### src/rtl/regfile_pkg.sv
// ----------------------------------------------------------------------------
// regfile_pkg: shared sizes and types for the FP/integer register files.
// Rev 1.0
// ----------------------------------------------------------------------------
`default_nettype none

package regfile_pkg;

  localparam int FP_ADDR_SIZE  = 5;
  localparam int FP_DATA_SIZE  = 32;
  localparam int INT_DATA_SIZE = 64;

  typedef logic [4:0] reg_addr_t;

endpackage

`default_nettype wire

### src/rtl/register_file_3r1w_decoder.sv
// ----------------------------------------------------------------------------
// register_file_3r1w_decoder: n-to-2^n one-hot decoder with enable.
// Rev 1.0
// ----------------------------------------------------------------------------
`default_nettype none

module register_file_3r1w_decoder
  import regfile_pkg::*;
#(
  parameter int AddrSize = FP_ADDR_SIZE
) (
  input  logic                       i_en,
  input  logic [AddrSize-1:0]        i_addr,
  output logic [(1<<AddrSize)-1:0]   o_onehot
);

  always_comb begin
    o_onehot = '0;
    if (i_en) begin
      o_onehot[i_addr] = 1'b1;
    end
  end

endmodule

`default_nettype wire

### src/rtl/register_file_3r1w.sv
// ----------------------------------------------------------------------------
// register_file_3r1w: 2^AddrSize x DataSize register file, 3 comb reads, 1 write.
// Rev 1.0
// ----------------------------------------------------------------------------
`default_nettype none

module register_file_3r1w
  import regfile_pkg::*;
#(
  parameter int AddrSize   = FP_ADDR_SIZE,
  parameter int DataSize   = FP_DATA_SIZE,
  parameter bit HasZeroReg = 1'b0,
  parameter bit BypassEn   = 1'b1
) (
  input  logic                clk_i,
  input  logic                rst_ni,
  input  logic                we_i,
  input  logic [AddrSize-1:0] wr_addr_i,
  input  logic [DataSize-1:0] wr_data_i,
  input  logic [AddrSize-1:0] rs1_addr_i,
  input  logic [AddrSize-1:0] rs2_addr_i,
  input  logic [AddrSize-1:0] rs3_addr_i,
  output logic [DataSize-1:0] rs1_data_o,
  output logic [DataSize-1:0] rs2_data_o,
  output logic [DataSize-1:0] rs3_data_o,
  input  logic                clear_dirty_i,
  output logic                dirty_o
);

  localparam int NUM_REGS  = 1 << AddrSize;
  localparam int NUM_PORTS = 3;

  logic                w_wr_is_zero;
  logic                w_eff_we;
  logic [NUM_REGS-1:0] w_onehot;
  logic [DataSize-1:0] w_regs    [NUM_REGS];
  logic [AddrSize-1:0] w_rd_addr [NUM_PORTS];
  logic [DataSize-1:0] w_rd_data [NUM_PORTS];
  logic                r_dirty;

  // A write to the hard-wired zero register is dropped before it reaches the decoder.
  assign w_wr_is_zero = (wr_addr_i == '0);
  assign w_eff_we     = we_i && !(HasZeroReg && w_wr_is_zero);

  register_file_3r1w_decoder #(
    .AddrSize (AddrSize)
  ) u_decoder (
    .i_en     (w_eff_we),
    .i_addr   (wr_addr_i),
    .o_onehot (w_onehot)
  );

  for (genvar k = 0; k < NUM_REGS; k++) begin : g_regs
    logic [DataSize-1:0] r_q;

    always_ff @(posedge clk_i or negedge rst_ni) begin
      if (!rst_ni) begin
        r_q <= '0;
      end else if (w_onehot[k]) begin
        r_q <= wr_data_i;
      end
    end

    assign w_regs[k] = r_q;
  end

  assign w_rd_addr[0] = rs1_addr_i;
  assign w_rd_addr[1] = rs2_addr_i;
  assign w_rd_addr[2] = rs3_addr_i;

  // Zero-register masking takes precedence over the bypass so r0 never leaks write data.
  for (genvar p = 0; p < NUM_PORTS; p++) begin : g_rd_ports
    always_comb begin
      w_rd_data[p] = w_regs[w_rd_addr[p]];
      if (HasZeroReg && (w_rd_addr[p] == '0)) begin
        w_rd_data[p] = '0;
      end else if (BypassEn && we_i && (w_rd_addr[p] == wr_addr_i)) begin
        w_rd_data[p] = wr_data_i;
      end
    end
  end

  assign rs1_data_o = w_rd_data[0];
  assign rs2_data_o = w_rd_data[1];
  assign rs3_data_o = w_rd_data[2];

  always_ff @(posedge clk_i or negedge rst_ni) begin
    if (!rst_ni) begin
      r_dirty <= 1'b0;
    end else if (w_eff_we) begin
      r_dirty <= 1'b1;
    end else if (clear_dirty_i) begin
      r_dirty <= 1'b0;
    end
  end

  assign dirty_o = r_dirty;

endmodule

`default_nettype wire
### config.mk
export PLATFORM = asap7
export DESIGN_NAME = register_file_3r1w
export DESIGN_NICKNAME = d
export VERILOG_FILES = /design/src/rtl/regfile_pkg.sv /design/src/rtl/register_file_3r1w_decoder.sv /design/src/rtl/register_file_3r1w.sv
export SDC_FILE = /design/constraint.sdc
export NUM_CORES = 2
export LEC_CHECK = 0
export BUFFER_PORTS_ARGS = -buffer_cell BUFx2_ASAP7_75t_R
export CELL_PAD_IN_SITES_DETAIL_PLACEMENT = 1
export CELL_PAD_IN_SITES_GLOBAL_PLACEMENT = 1
export CORE_UTILIZATION = 45
export CORNER = BC
export DETAILED_ROUTE_END_ITERATION = 6
export GPL_TIMING_DRIVEN = 0
export MAX_ROUTING_LAYER = M5
export PLACE_DENSITY_LB_ADDON = 0.1
export SLEW_MARGIN = 20
export SYNTH_ARGS = -nofsm -noshare
export SYNTH_HDL_FRONTEND = slang
export SYNTH_SLANG_ARGS = --single-unit
### constraint.sdc
# times in ps, capacitances in fF
create_clock -name clk_i -period 665 [get_ports clk_i]
set_clock_uncertainty 10 [all_clocks]
set_input_delay 133 -clock clk_i [delete_from_list [all_inputs] [get_ports clk_i]]
set_output_delay 133 -clock clk_i [all_outputs]
set_load 2 [all_outputs]
### asap7_excerpts/config.mk
# Excerpt of asap7/config.mk
# A value set with ?= is a default, which the design's own settings replace.
export DONT_USE_CELLS          = *x1p*_ASAP7* *xp*_ASAP7*
export DONT_USE_CELLS          += SDF* ICG*
export IO_PLACER_H             ?= M4
export IO_PLACER_V             ?= M5
export MIN_ROUTING_LAYER       ?= M2
export MIN_CLK_ROUTING_LAYER   ?= M4
export MAX_ROUTING_LAYER       ?= M7
### asap7_excerpts/tech.lef
# Excerpt of asap7/lef/asap7_tech_1x_201209.lef
LAYER M1
  TYPE ROUTING ;
  DIRECTION VERTICAL ;
  PITCH 0.036 ;
  WIDTH 0.018 ;
END M1
LAYER M2
  TYPE ROUTING ;
  DIRECTION HORIZONTAL ;
  WIDTH 0.018 ;
  PITCH 0.045 0.036 ;
END M2
LAYER M3
  TYPE ROUTING ;
  DIRECTION VERTICAL ;
  PITCH 0.036 ;
  WIDTH 0.018 ;
END M3
LAYER M4
  TYPE ROUTING ;
  DIRECTION HORIZONTAL ;
  PITCH 0.048 ;
  WIDTH 0.024 ;
END M4
LAYER M5
  TYPE ROUTING ;
  DIRECTION VERTICAL ;
  PITCH 0.048 ;
  WIDTH 0.024 ;
END M5
LAYER M6
  TYPE ROUTING ;
  DIRECTION HORIZONTAL ;
  PITCH 0.064 ;
  WIDTH 0.032 ;
END M6
LAYER M7
  TYPE ROUTING ;
  DIRECTION VERTICAL ;
  PITCH 0.064 ;
  WIDTH 0.032 ;
  TYPE ROUTING ;
  DIRECTION VERTICAL ;
END M7
# Excerpt of asap7/lef/asap7sc7p5t_28_R_1x_220121a.lef
SITE asap7sc7p5t
  CLASS CORE ;
  SIZE 0.054 BY 0.270 ;
END asap7sc7p5t
### asap7_excerpts/setRC.tcl
# Excerpt of asap7/setRC.tcl
# kohm/um and fF/um, for estimates until the routed wires are extracted.
set_layer_rc -layer M2 -resistance 4.62311E-02 -capacitance 1.84542E-01
set_layer_rc -layer M3 -resistance 3.63251E-02 -capacitance 1.53955E-01
set_layer_rc -layer M4 -resistance 2.03083E-02 -capacitance 1.89434E-01
set_layer_rc -layer M5 -resistance 1.93005E-02 -capacitance 1.71593E-01
set_layer_rc -layer M6 -resistance 1.18619E-02 -capacitance 1.76146E-01
set_layer_rc -layer M7 -resistance 1.25311E-02 -capacitance 1.47030E-01
set_wire_rc -signal -resistance 3.23151E-02 -capacitance 1.73323E-01
set_wire_rc -clock -resistance 5.13971E-02 -capacitance 1.44549E-01
### asap7_excerpts/cells.lib
/* Excerpt of the cell library that the flow read, with its values unchanged. Cells: for some kinds
   of gate, the type with the most instances after synthesis. It also covers part of the worst setup
   path after synthesis. Delay tables are given for some arcs of that path, cut to the rows and
   columns near its slews and loads. Of an arc's conditions, only those that set its delay on the
   path are kept. The other tables are samples, cut to their first index points. All files have the
   units and conditions of the first. Everything else is left out. */
/* asap7/lib/NLDM/asap7sc7p5t_AO_RVT_FF_nldm_211120.lib.gz */
library (asap7sc7p5t_AO_RVT_FF_nldm_211120) {
  delay_model : table_lookup;
  capacitive_load_unit (1,ff);
  leakage_power_unit : "1pW";
  time_unit : "1ps";
  voltage_unit : "1V";
  nom_temperature : 0;
  nom_voltage : 0.77;
  operating_conditions (PVT_0P77V_0C) {
    process : 1;
    temperature : 0;
    voltage : 0.77;
  }
  lu_table_template (delay_template_7x7_x1) {
    variable_1 : input_net_transition;
    variable_2 : total_output_net_capacitance;
  }
  power_lut_template (power_template_7x7_x1) {
    variable_1 : input_transition_time;
    variable_2 : total_output_net_capacitance;
  }
  cell (AO21x1_ASAP7_75t_R) {
    area : 0.08748;
    leakage_power () {
      value : 82.0151;
    }
    pin (Y) {
      direction : output;
      function : "(A1 * A2) + (B)";
      timing () {
        related_pin : "B";
        timing_sense : positive_unate;
        timing_type : combinational;
        when : "(!A1 * A2)";
        cell_fall (delay_template_7x7_x1) {
          index_1 ("5, 10");
          index_2 ("0.72, 1.44, 2.88");
          values ( \
            "14.9859, 17.1689, 20.9613", \
            "16.1007, 18.2854, 22.0666" \
          );
        }
      }
      internal_power () {
        related_pin : "B";
        when : "(!A1 * !A2)";
        rise_power (power_template_7x7_x1) {
          index_1 ("5, 10, 20");
          index_2 ("0.72, 1.44, 2.88");
          values ( \
            "0.124563, 0.130423, 0.135505", \
            "0.118582, 0.123404, 0.128664", \
            "0.11508, 0.119451, 0.125006" \
          );
        }
      }
    }
    pin (A1) {
      direction : input;
      capacitance : 0.620008;
      rise_capacitance : 0.620008;
      fall_capacitance : 0.611597;
    }
    pin (A2) {
      direction : input;
      capacitance : 0.634173;
      rise_capacitance : 0.634173;
      fall_capacitance : 0.634001;
    }
    pin (B) {
      direction : input;
      capacitance : 0.634463;
      rise_capacitance : 0.626818;
      fall_capacitance : 0.634463;
    }
  }
}
/* asap7/lib/NLDM/asap7sc7p5t_INVBUF_RVT_FF_nldm_220122.lib.gz */
library (asap7sc7p5t_INVBUF_RVT_FF_nldm_211120) {
  lu_table_template (delay_template_7x7_x1) {
    variable_1 : input_net_transition;
    variable_2 : total_output_net_capacitance;
  }
  cell (BUFx3_ASAP7_75t_R) {
    area : 0.08748;
    pin (Y) {
      direction : output;
      function : "A";
      timing () {
        related_pin : "A";
        timing_sense : positive_unate;
        timing_type : combinational;
        cell_rise (delay_template_7x7_x1) {
          index_1 ("10, 20");
          index_2 ("2.88, 5.76, 11.52, 23.04");
          values ( \
            "14.7776, 17.6644, 22.9715, 33.2555", \
            "17.495, 20.3944, 25.6585, 35.9459" \
          );
        }
      }
    }
    pin (A) {
      direction : input;
      capacitance : 0.693513;
      rise_capacitance : 0.693366;
      fall_capacitance : 0.693513;
    }
  }
}
/* asap7/lib/NLDM/asap7sc7p5t_OA_RVT_FF_nldm_211120.lib.gz */
library (asap7sc7p5t_OA_RVT_FF_nldm_211120) {
  lu_table_template (delay_template_7x7_x1) {
    variable_1 : input_net_transition;
    variable_2 : total_output_net_capacitance;
  }
  cell (OA211x2_ASAP7_75t_R) {
    area : 0.11664;
    pin (Y) {
      direction : output;
      function : "(A1 * B * C) + (A2 * B * C)";
      timing () {
        related_pin : "C";
        timing_sense : positive_unate;
        timing_type : combinational;
        when : "(A1 * A2 * B)";
        cell_fall (delay_template_7x7_x1) {
          index_1 ("5, 10");
          index_2 ("1.44, 2.88, 5.76");
          values ( \
            "27.1437, 30.0481, 34.6625", \
            "28.6706, 31.5883, 36.2155" \
          );
        }
      }
    }
    pin (A1) {
      direction : input;
      capacitance : 0.541166;
      rise_capacitance : 0.536639;
      fall_capacitance : 0.541166;
    }
    pin (A2) {
      direction : input;
      capacitance : 0.570419;
      rise_capacitance : 0.570067;
      fall_capacitance : 0.570419;
    }
    pin (B) {
      direction : input;
      capacitance : 0.437017;
      rise_capacitance : 0.437017;
      fall_capacitance : 0.430291;
    }
    pin (C) {
      direction : input;
      capacitance : 0.447261;
      rise_capacitance : 0.447261;
      fall_capacitance : 0.439142;
    }
  }
}
/* asap7/lib/NLDM/asap7sc7p5t_SIMPLE_RVT_FF_nldm_211120.lib.gz */
library (asap7sc7p5t_SIMPLE_RVT_FF_nldm_250407) {
  lu_table_template (delay_template_7x7) {
    variable_1 : input_net_transition;
    variable_2 : total_output_net_capacitance;
  }
  power_lut_template (power_template_7x7) {
    variable_1 : input_transition_time;
    variable_2 : total_output_net_capacitance;
  }
  cell (AND5x1_ASAP7_75t_R) {
    area : 0.11664;
    pin (Y) {
      direction : output;
      function : "(A * B * C * D * E)";
      timing () {
        related_pin : "E";
        timing_sense : positive_unate;
        timing_type : combinational;
        cell_fall (delay_template_7x7) {
          index_1 ("5, 10, 20");
          index_2 ("5.76, 11.52");
          values ( \
            "28.9746, 42.4572", \
            "30.6769, 44.174", \
            "34.0795, 47.5632" \
          );
        }
      }
    }
    pin (A) {
      direction : input;
      capacitance : 0.565781;
      rise_capacitance : 0.563914;
      fall_capacitance : 0.565781;
    }
    pin (B) {
      direction : input;
      capacitance : 0.521039;
      rise_capacitance : 0.521039;
      fall_capacitance : 0.510908;
    }
    pin (C) {
      direction : input;
      capacitance : 0.519626;
      rise_capacitance : 0.519626;
      fall_capacitance : 0.508592;
    }
    pin (D) {
      direction : input;
      capacitance : 0.519304;
      rise_capacitance : 0.519304;
      fall_capacitance : 0.507665;
    }
    pin (E) {
      direction : input;
      capacitance : 0.560405;
      rise_capacitance : 0.560405;
      fall_capacitance : 0.547897;
    }
  }
  cell (NAND2x1_ASAP7_75t_R) {
    area : 0.08748;
    cell_leakage_power : 73.0228;
    leakage_power () {
      value : 73.0228;
    }
    pin (Y) {
      direction : output;
      function : "(!A) + (!B)";
    }
    pin (A) {
      direction : input;
      capacitance : 1.07898;
      rise_capacitance : 1.07898;
      fall_capacitance : 1.04531;
    }
    pin (B) {
      direction : input;
      capacitance : 1.08055;
      rise_capacitance : 1.07894;
      fall_capacitance : 1.08055;
    }
  }
  cell (NOR2x1_ASAP7_75t_R) {
    area : 0.08748;
    cell_leakage_power : 45.8729;
    leakage_power () {
      value : 45.8729;
    }
    pin (Y) {
      direction : output;
      function : "(!A * !B)";
      internal_power () {
        related_pin : "B";
        rise_power (power_template_7x7) {
          index_1 ("5, 10, 20");
          index_2 ("0.72, 1.44");
          values ( \
            "0.582777, 0.596245", \
            "0.567803, 0.578972", \
            "0.565157, 0.570824" \
          );
        }
      }
    }
    pin (A) {
      direction : input;
      capacitance : 1.08944;
      rise_capacitance : 1.05275;
      fall_capacitance : 1.08944;
    }
    pin (B) {
      direction : input;
      capacitance : 1.10419;
      rise_capacitance : 1.10419;
      fall_capacitance : 1.10223;
    }
  }
  cell (OR4x1_ASAP7_75t_R) {
    area : 0.10206;
    pin (Y) {
      direction : output;
      function : "(A) + (B) + (C) + (D)";
      timing () {
        related_pin : "B";
        timing_sense : positive_unate;
        timing_type : combinational;
        cell_fall (delay_template_7x7) {
          index_1 ("5, 10, 20");
          index_2 ("0.72, 1.44, 2.88");
          values ( \
            "23.7375, 26.6206, 31.3224", \
            "24.6858, 27.5613, 32.2623", \
            "26.8262, 29.6945, 34.3977" \
          );
        }
      }
    }
    pin (A) {
      direction : input;
      capacitance : 0.65693;
      rise_capacitance : 0.65693;
      fall_capacitance : 0.65538;
    }
    pin (B) {
      direction : input;
      capacitance : 0.613645;
      rise_capacitance : 0.602144;
      fall_capacitance : 0.613645;
    }
    pin (C) {
      direction : input;
      capacitance : 0.612334;
      rise_capacitance : 0.599666;
      fall_capacitance : 0.612334;
    }
    pin (D) {
      direction : input;
      capacitance : 0.630443;
      rise_capacitance : 0.61667;
      fall_capacitance : 0.630443;
    }
  }
}
# ---- Use of the excerpt's cells after synthesis
# lib_cell n total_area_um2
set synth_cell_usage {}
lappend synth_cell_usage {AO21x1 1866 163.238}
lappend synth_cell_usage {NOR2x1 1414 123.697}
lappend synth_cell_usage {NAND2x1 1162 101.652}
lappend synth_cell_usage {OA211x2 1129 131.687}
lappend synth_cell_usage {OR4x1 359 36.640}
lappend synth_cell_usage {BUFx3 116 10.148}
lappend synth_cell_usage {AND5x1 96 11.197}
lappend synth_cell_usage {{types not in the excerpt (20)} 2476 487.920}
lappend synth_cell_usage {{all cells} 8618 1066.177}

# ---- Worst setup path after synthesis, arc by arc
# No wires, ideal clock.
dict set report synth_launch {
  kind {input -> output}
  port_arrival_ps 133.0
}
# lib_cell pins edge_in_out in_slew_ps fanout load_cap_fF arc_delay_ps t_out_ps
set synth_path_arcs {}
lappend synth_path_arcs {BUFx6f {A to Y} {rise to rise} 0.0 8 6.71 11.8 144.8}
lappend synth_path_arcs {BUFx6f {A to Y} {rise to rise} 10.0 10 8.74 16.0 160.8}
lappend synth_path_arcs {BUFx3 {A to Y} {rise to rise} 12.1 10 10.79 22.9 183.6}
lappend synth_path_arcs {NAND2x1 {B to Y} {rise to fall} 24.5 1 0.44 6.8 190.5}
lappend synth_path_arcs {OA211x2 {C to Y} {fall to fall} 8.8 1 0.63 26.7 217.1}
lappend synth_path_arcs {AO21x1 {B to Y} {fall to fall} 9.2 1 0.61 15.6 232.8}
lappend synth_path_arcs {OR4x1 {B to Y} {fall to fall} 6.9 1 0.55 23.4 256.2}
lappend synth_path_arcs {AND5x1 {E to Y} {fall to fall} 9.0 1 0.63 18.3 274.5}
lappend synth_path_arcs {AO21x1 {B to Y} {fall to fall} 6.5 1 2.00 19.0 293.5}
dict set report synth_path_end {
  arrival_ps 293.5
  t_required_ps 522.0
  path_slack_ps 228.5
}

==> impl_results.md <==
- R2R depth: 2
- Maxcap violations: 0
- M2 WL: approximately 16 mm
- Placed instance area: around 1100 µm²
- Fraction of registers with async set/reset: 100%
- First-pass GRT wire length: between 70 and 80 mm
- Initial core utilization: around 45%
- Final min period: ~600 ps
- Fmax: between 1.5 and 2 GHz
- Synth top area share: a little over a third
- Critical path class: in2out
- Slew Limit Fails: 20
- DRT iter0 DRCs: 3,770
- Final hold violations: 0
- Worst slew pin tran: ~330 ps
- Reg2reg start: g_regs[10].r_q[30]
- Syn-to-layout area delta: 9.83%
- Ranking of synthesized cells by area: DFFASRHQNx1 36%, AO21x1 15%, OA211x2 12%, NOR2x1 12%, NAND2x1 9.5%
- Peak fanout along the critical path: 10
- CTS Buf Count: 58
- Hold Path Class: reg2reg
- Compound-Gate Fraction of Synth Area: 28.3%
- Largest net degree at the start of global routing: 93
- WHS: roughly 30 ps
- Core area: 2350 µm²
- Most frequent cell after synthesis: AO21x1
- Vias: between 100k and 150k
- GR Overflow Total: 0
- # hold bufs at CTS: 0
- Post-route cell area: approximately 1200 µm²
- GRT Total Usage: about 33%
- #FFs+latches synth: 1,025
- Yosys cell types: 27
- Reg2reg end: g_regs[10].r_q[30]
- Setup Viol. Count Final: 0
- VDD IR max: a little over 6 mV
- Slew Limit Headroom: -3.19%
- Avg Synthesized Cell Area: between 0.1 and 0.15 µm²
- Largest family of logic cells by synthesized area: compound AO/OA/AOI/OAI gates
- Die width: 50.7 µm
- Antenna-violating nets left: 0
- CTS resizes: 0
- Die height: ~50 µm
- CTS clk-pin slew, worst paths: approximately 15 ps
- H-tree depth: 2
- M3 WL post-DR: 25.0 mm
- Status: finished with violations
- Die area: 2570 µm²
- Fraction of layout cells with a size suffix above 1: a little under a quarter
- Ant diodes: 0
- RSZ-0062 raised after global routing: false
- Sequential share of the synthesized area: a little over a third
- WP data required: approximately 520 ps
- Iteration count of the initial detailed-routing pass: 5
- Non-Filler Instances: a little over 10,000
- Clock tree buffer depth: 3
- Hpwl dp: roughly 44 mm
- Most instantiated cells after synthesis: 1,866 x AO21x1, 1,414 x NOR2x1, 1,162 x NAND2x1
- CP Capture Type: output pin
- Post-route DRC: 0
- Via density: just over 10
- Fin crit share: between 80% and 90%
- Top Ports: 153
- CTS tree: done
- Syn Std Cell Area: approximately 1100 µm²
- Crit path DAT: roughly 450 ps
- M4 wire len: between 10 and 15 mm
- Post-Synthesis Cells: about 8,600
- PD cells: 7890 nW/µm²
- Adder-cell share of the synthesized area: 0%
- Synth area leader: DFFASRHQNx1
- Clk root buf: BUFx16f
- Critical Path Sink: rs2_data_o[18]
- Lkg Pwr: between 600 and 700 nW
- Violated checks: max-slew violations
- Vias in the first global route: between 80,000 and 90,000
- WL final: about 58 mm
- XOR/XNOR Fraction of Synth Area: less than 1%
- Setup Buffers After CTS: 0
- Site Rows: roughly 180
- CTS Sinks: a little over 1,000
- Placed Cells: 10,200
- R2R Setup Slk: between 500 and 600 ps
- Top_reg_cell synth: DFFASRHQNx1
- Port Buffer Count: around 150
- Simple-Gate Fraction of Synth Area: 26.4%
- Synthesis Warnings: 1
- Final nets: between 9,000 and 10,000
- Wire per inst: ~5.6 µm
- Critical path origin: rs2_addr_i[2]
- Clock latency at the later pin of the worst-skew pair: slightly above 80 ps
- DR top layer: M5
- Gpl congestion: between 0.8 and 0.9
- Worst setup SP type: input pin
where the power goes:
part           switching (mW)  internal (mW)  leakage [nW]  total (mW)
Clock                   0.951           1.31          31.2        2.26
Combinational            1.72           1.57           473        3.29
Sequential              0.785           2.91           124        3.69
Total                    3.46           5.78           628        9.24
layer usage:
metal	GRT usage, %	up-vias
M6	-	0
M2	52.0	59700
M3	48.0	14200
M5	12.8	0
M1	-	31200
M4	14.6	2316
M7	-	-
cells by family (layout without fill, tap and decap cells):
family / count (synthesis) / count (layout)
other cells: 1 / 1025
simple gates: 3121 / 3121
flops: 1025 / 1025
xor+xnor: 11 / 11
compound gates: 3047 / 3047
buf+inv: 1413 / 1679
state kept, by name (all words and copies together), names as in the netlist:
| signal | count |
|---|---|
| dirty_o | 1 |
| g_regs.r_q | 1024 |
critical path: stages:
cell,delay [ps]
BUFx2,17
INVx1,18
AND2x2,21
BUFx2,33
BUFx2,48
OA211x2,49
OR4x1,34
AND5x1,25
AO21x1,25
BUFx2,22
worst min path at each step:
stage	cells after the start	endpoint	slack (ps)	startpoint
finish	1	dirty_o	30	dirty_o
global route	1	dirty_o	31	dirty_o
CTS	1	dirty_o	30	dirty_o
detailed placement	1	dirty_o	30	dirty_o
global placement	1	dirty_o	28	dirty_o
floorplan	1	dirty_o	27	dirty_o
area by class of cell:
type	count	area, µm²
Buffer	886	69.5
Timing Repair Buffer	161	15.3
Sequential cell	1025	389
Multi-Input combinational cell	6179	585
Tap cell	448	13.1
Clock buffer	75	28.3
Inverter	527	23.1
Tie cell	1025	44.8
Clock inverter	30	3.41
Fill cell	16500	1180
cells in the final DEF (no fill, tap or decap), types with 2 or more instances in the layout:
master and count:
XOR2x2 3, OR4x1 359, OR2x2 7, CKINVDCx6p67 2, INVx3 9, BUFx4f 21
NOR3x1 3, AND5x1 96, AND4x1 7, OA21x2 25, NAND2x1 1162, OR3x1 33
BUFx24 54, XNOR2x2 8, NOR2x1 1414, BUFx16f 19, BUFx3 116, BUFx8 10
DFFASRHQNx1 1025, INVx5 7, AO221x1 26, AND2x2 22, OA211x2 1129, BUFx6f 18
AND3x1 8, INVx1 527, INVx4 10, BUFx12 6, AO21x1 1866, TIEHIx1 1025
BUFx2 873, NOR2x2 9, BUFx12f 5
through the flow:
| stage | utilization [%] | TNS [ps] | total power, mW | worst slack [ps] |
|---|---|---|---|---|
| after floorplan | - | 0 | 6.11 | 229 |
| after global placement | 48.3 | -860292 | 7.00 | -991 |
| after detailed placement | 48.5 | 0 | 6.87 | 86.5 |
| after CTS | 49.8 | 0 | 9.09 | 85.1 |
| after global routing | 49.9 | 0 | 9.34 | 76.6 |
| final | 49.9 | 0 | 9.24 | 73.4 |
Note: power is estimated with default switching activity, not from simulation.
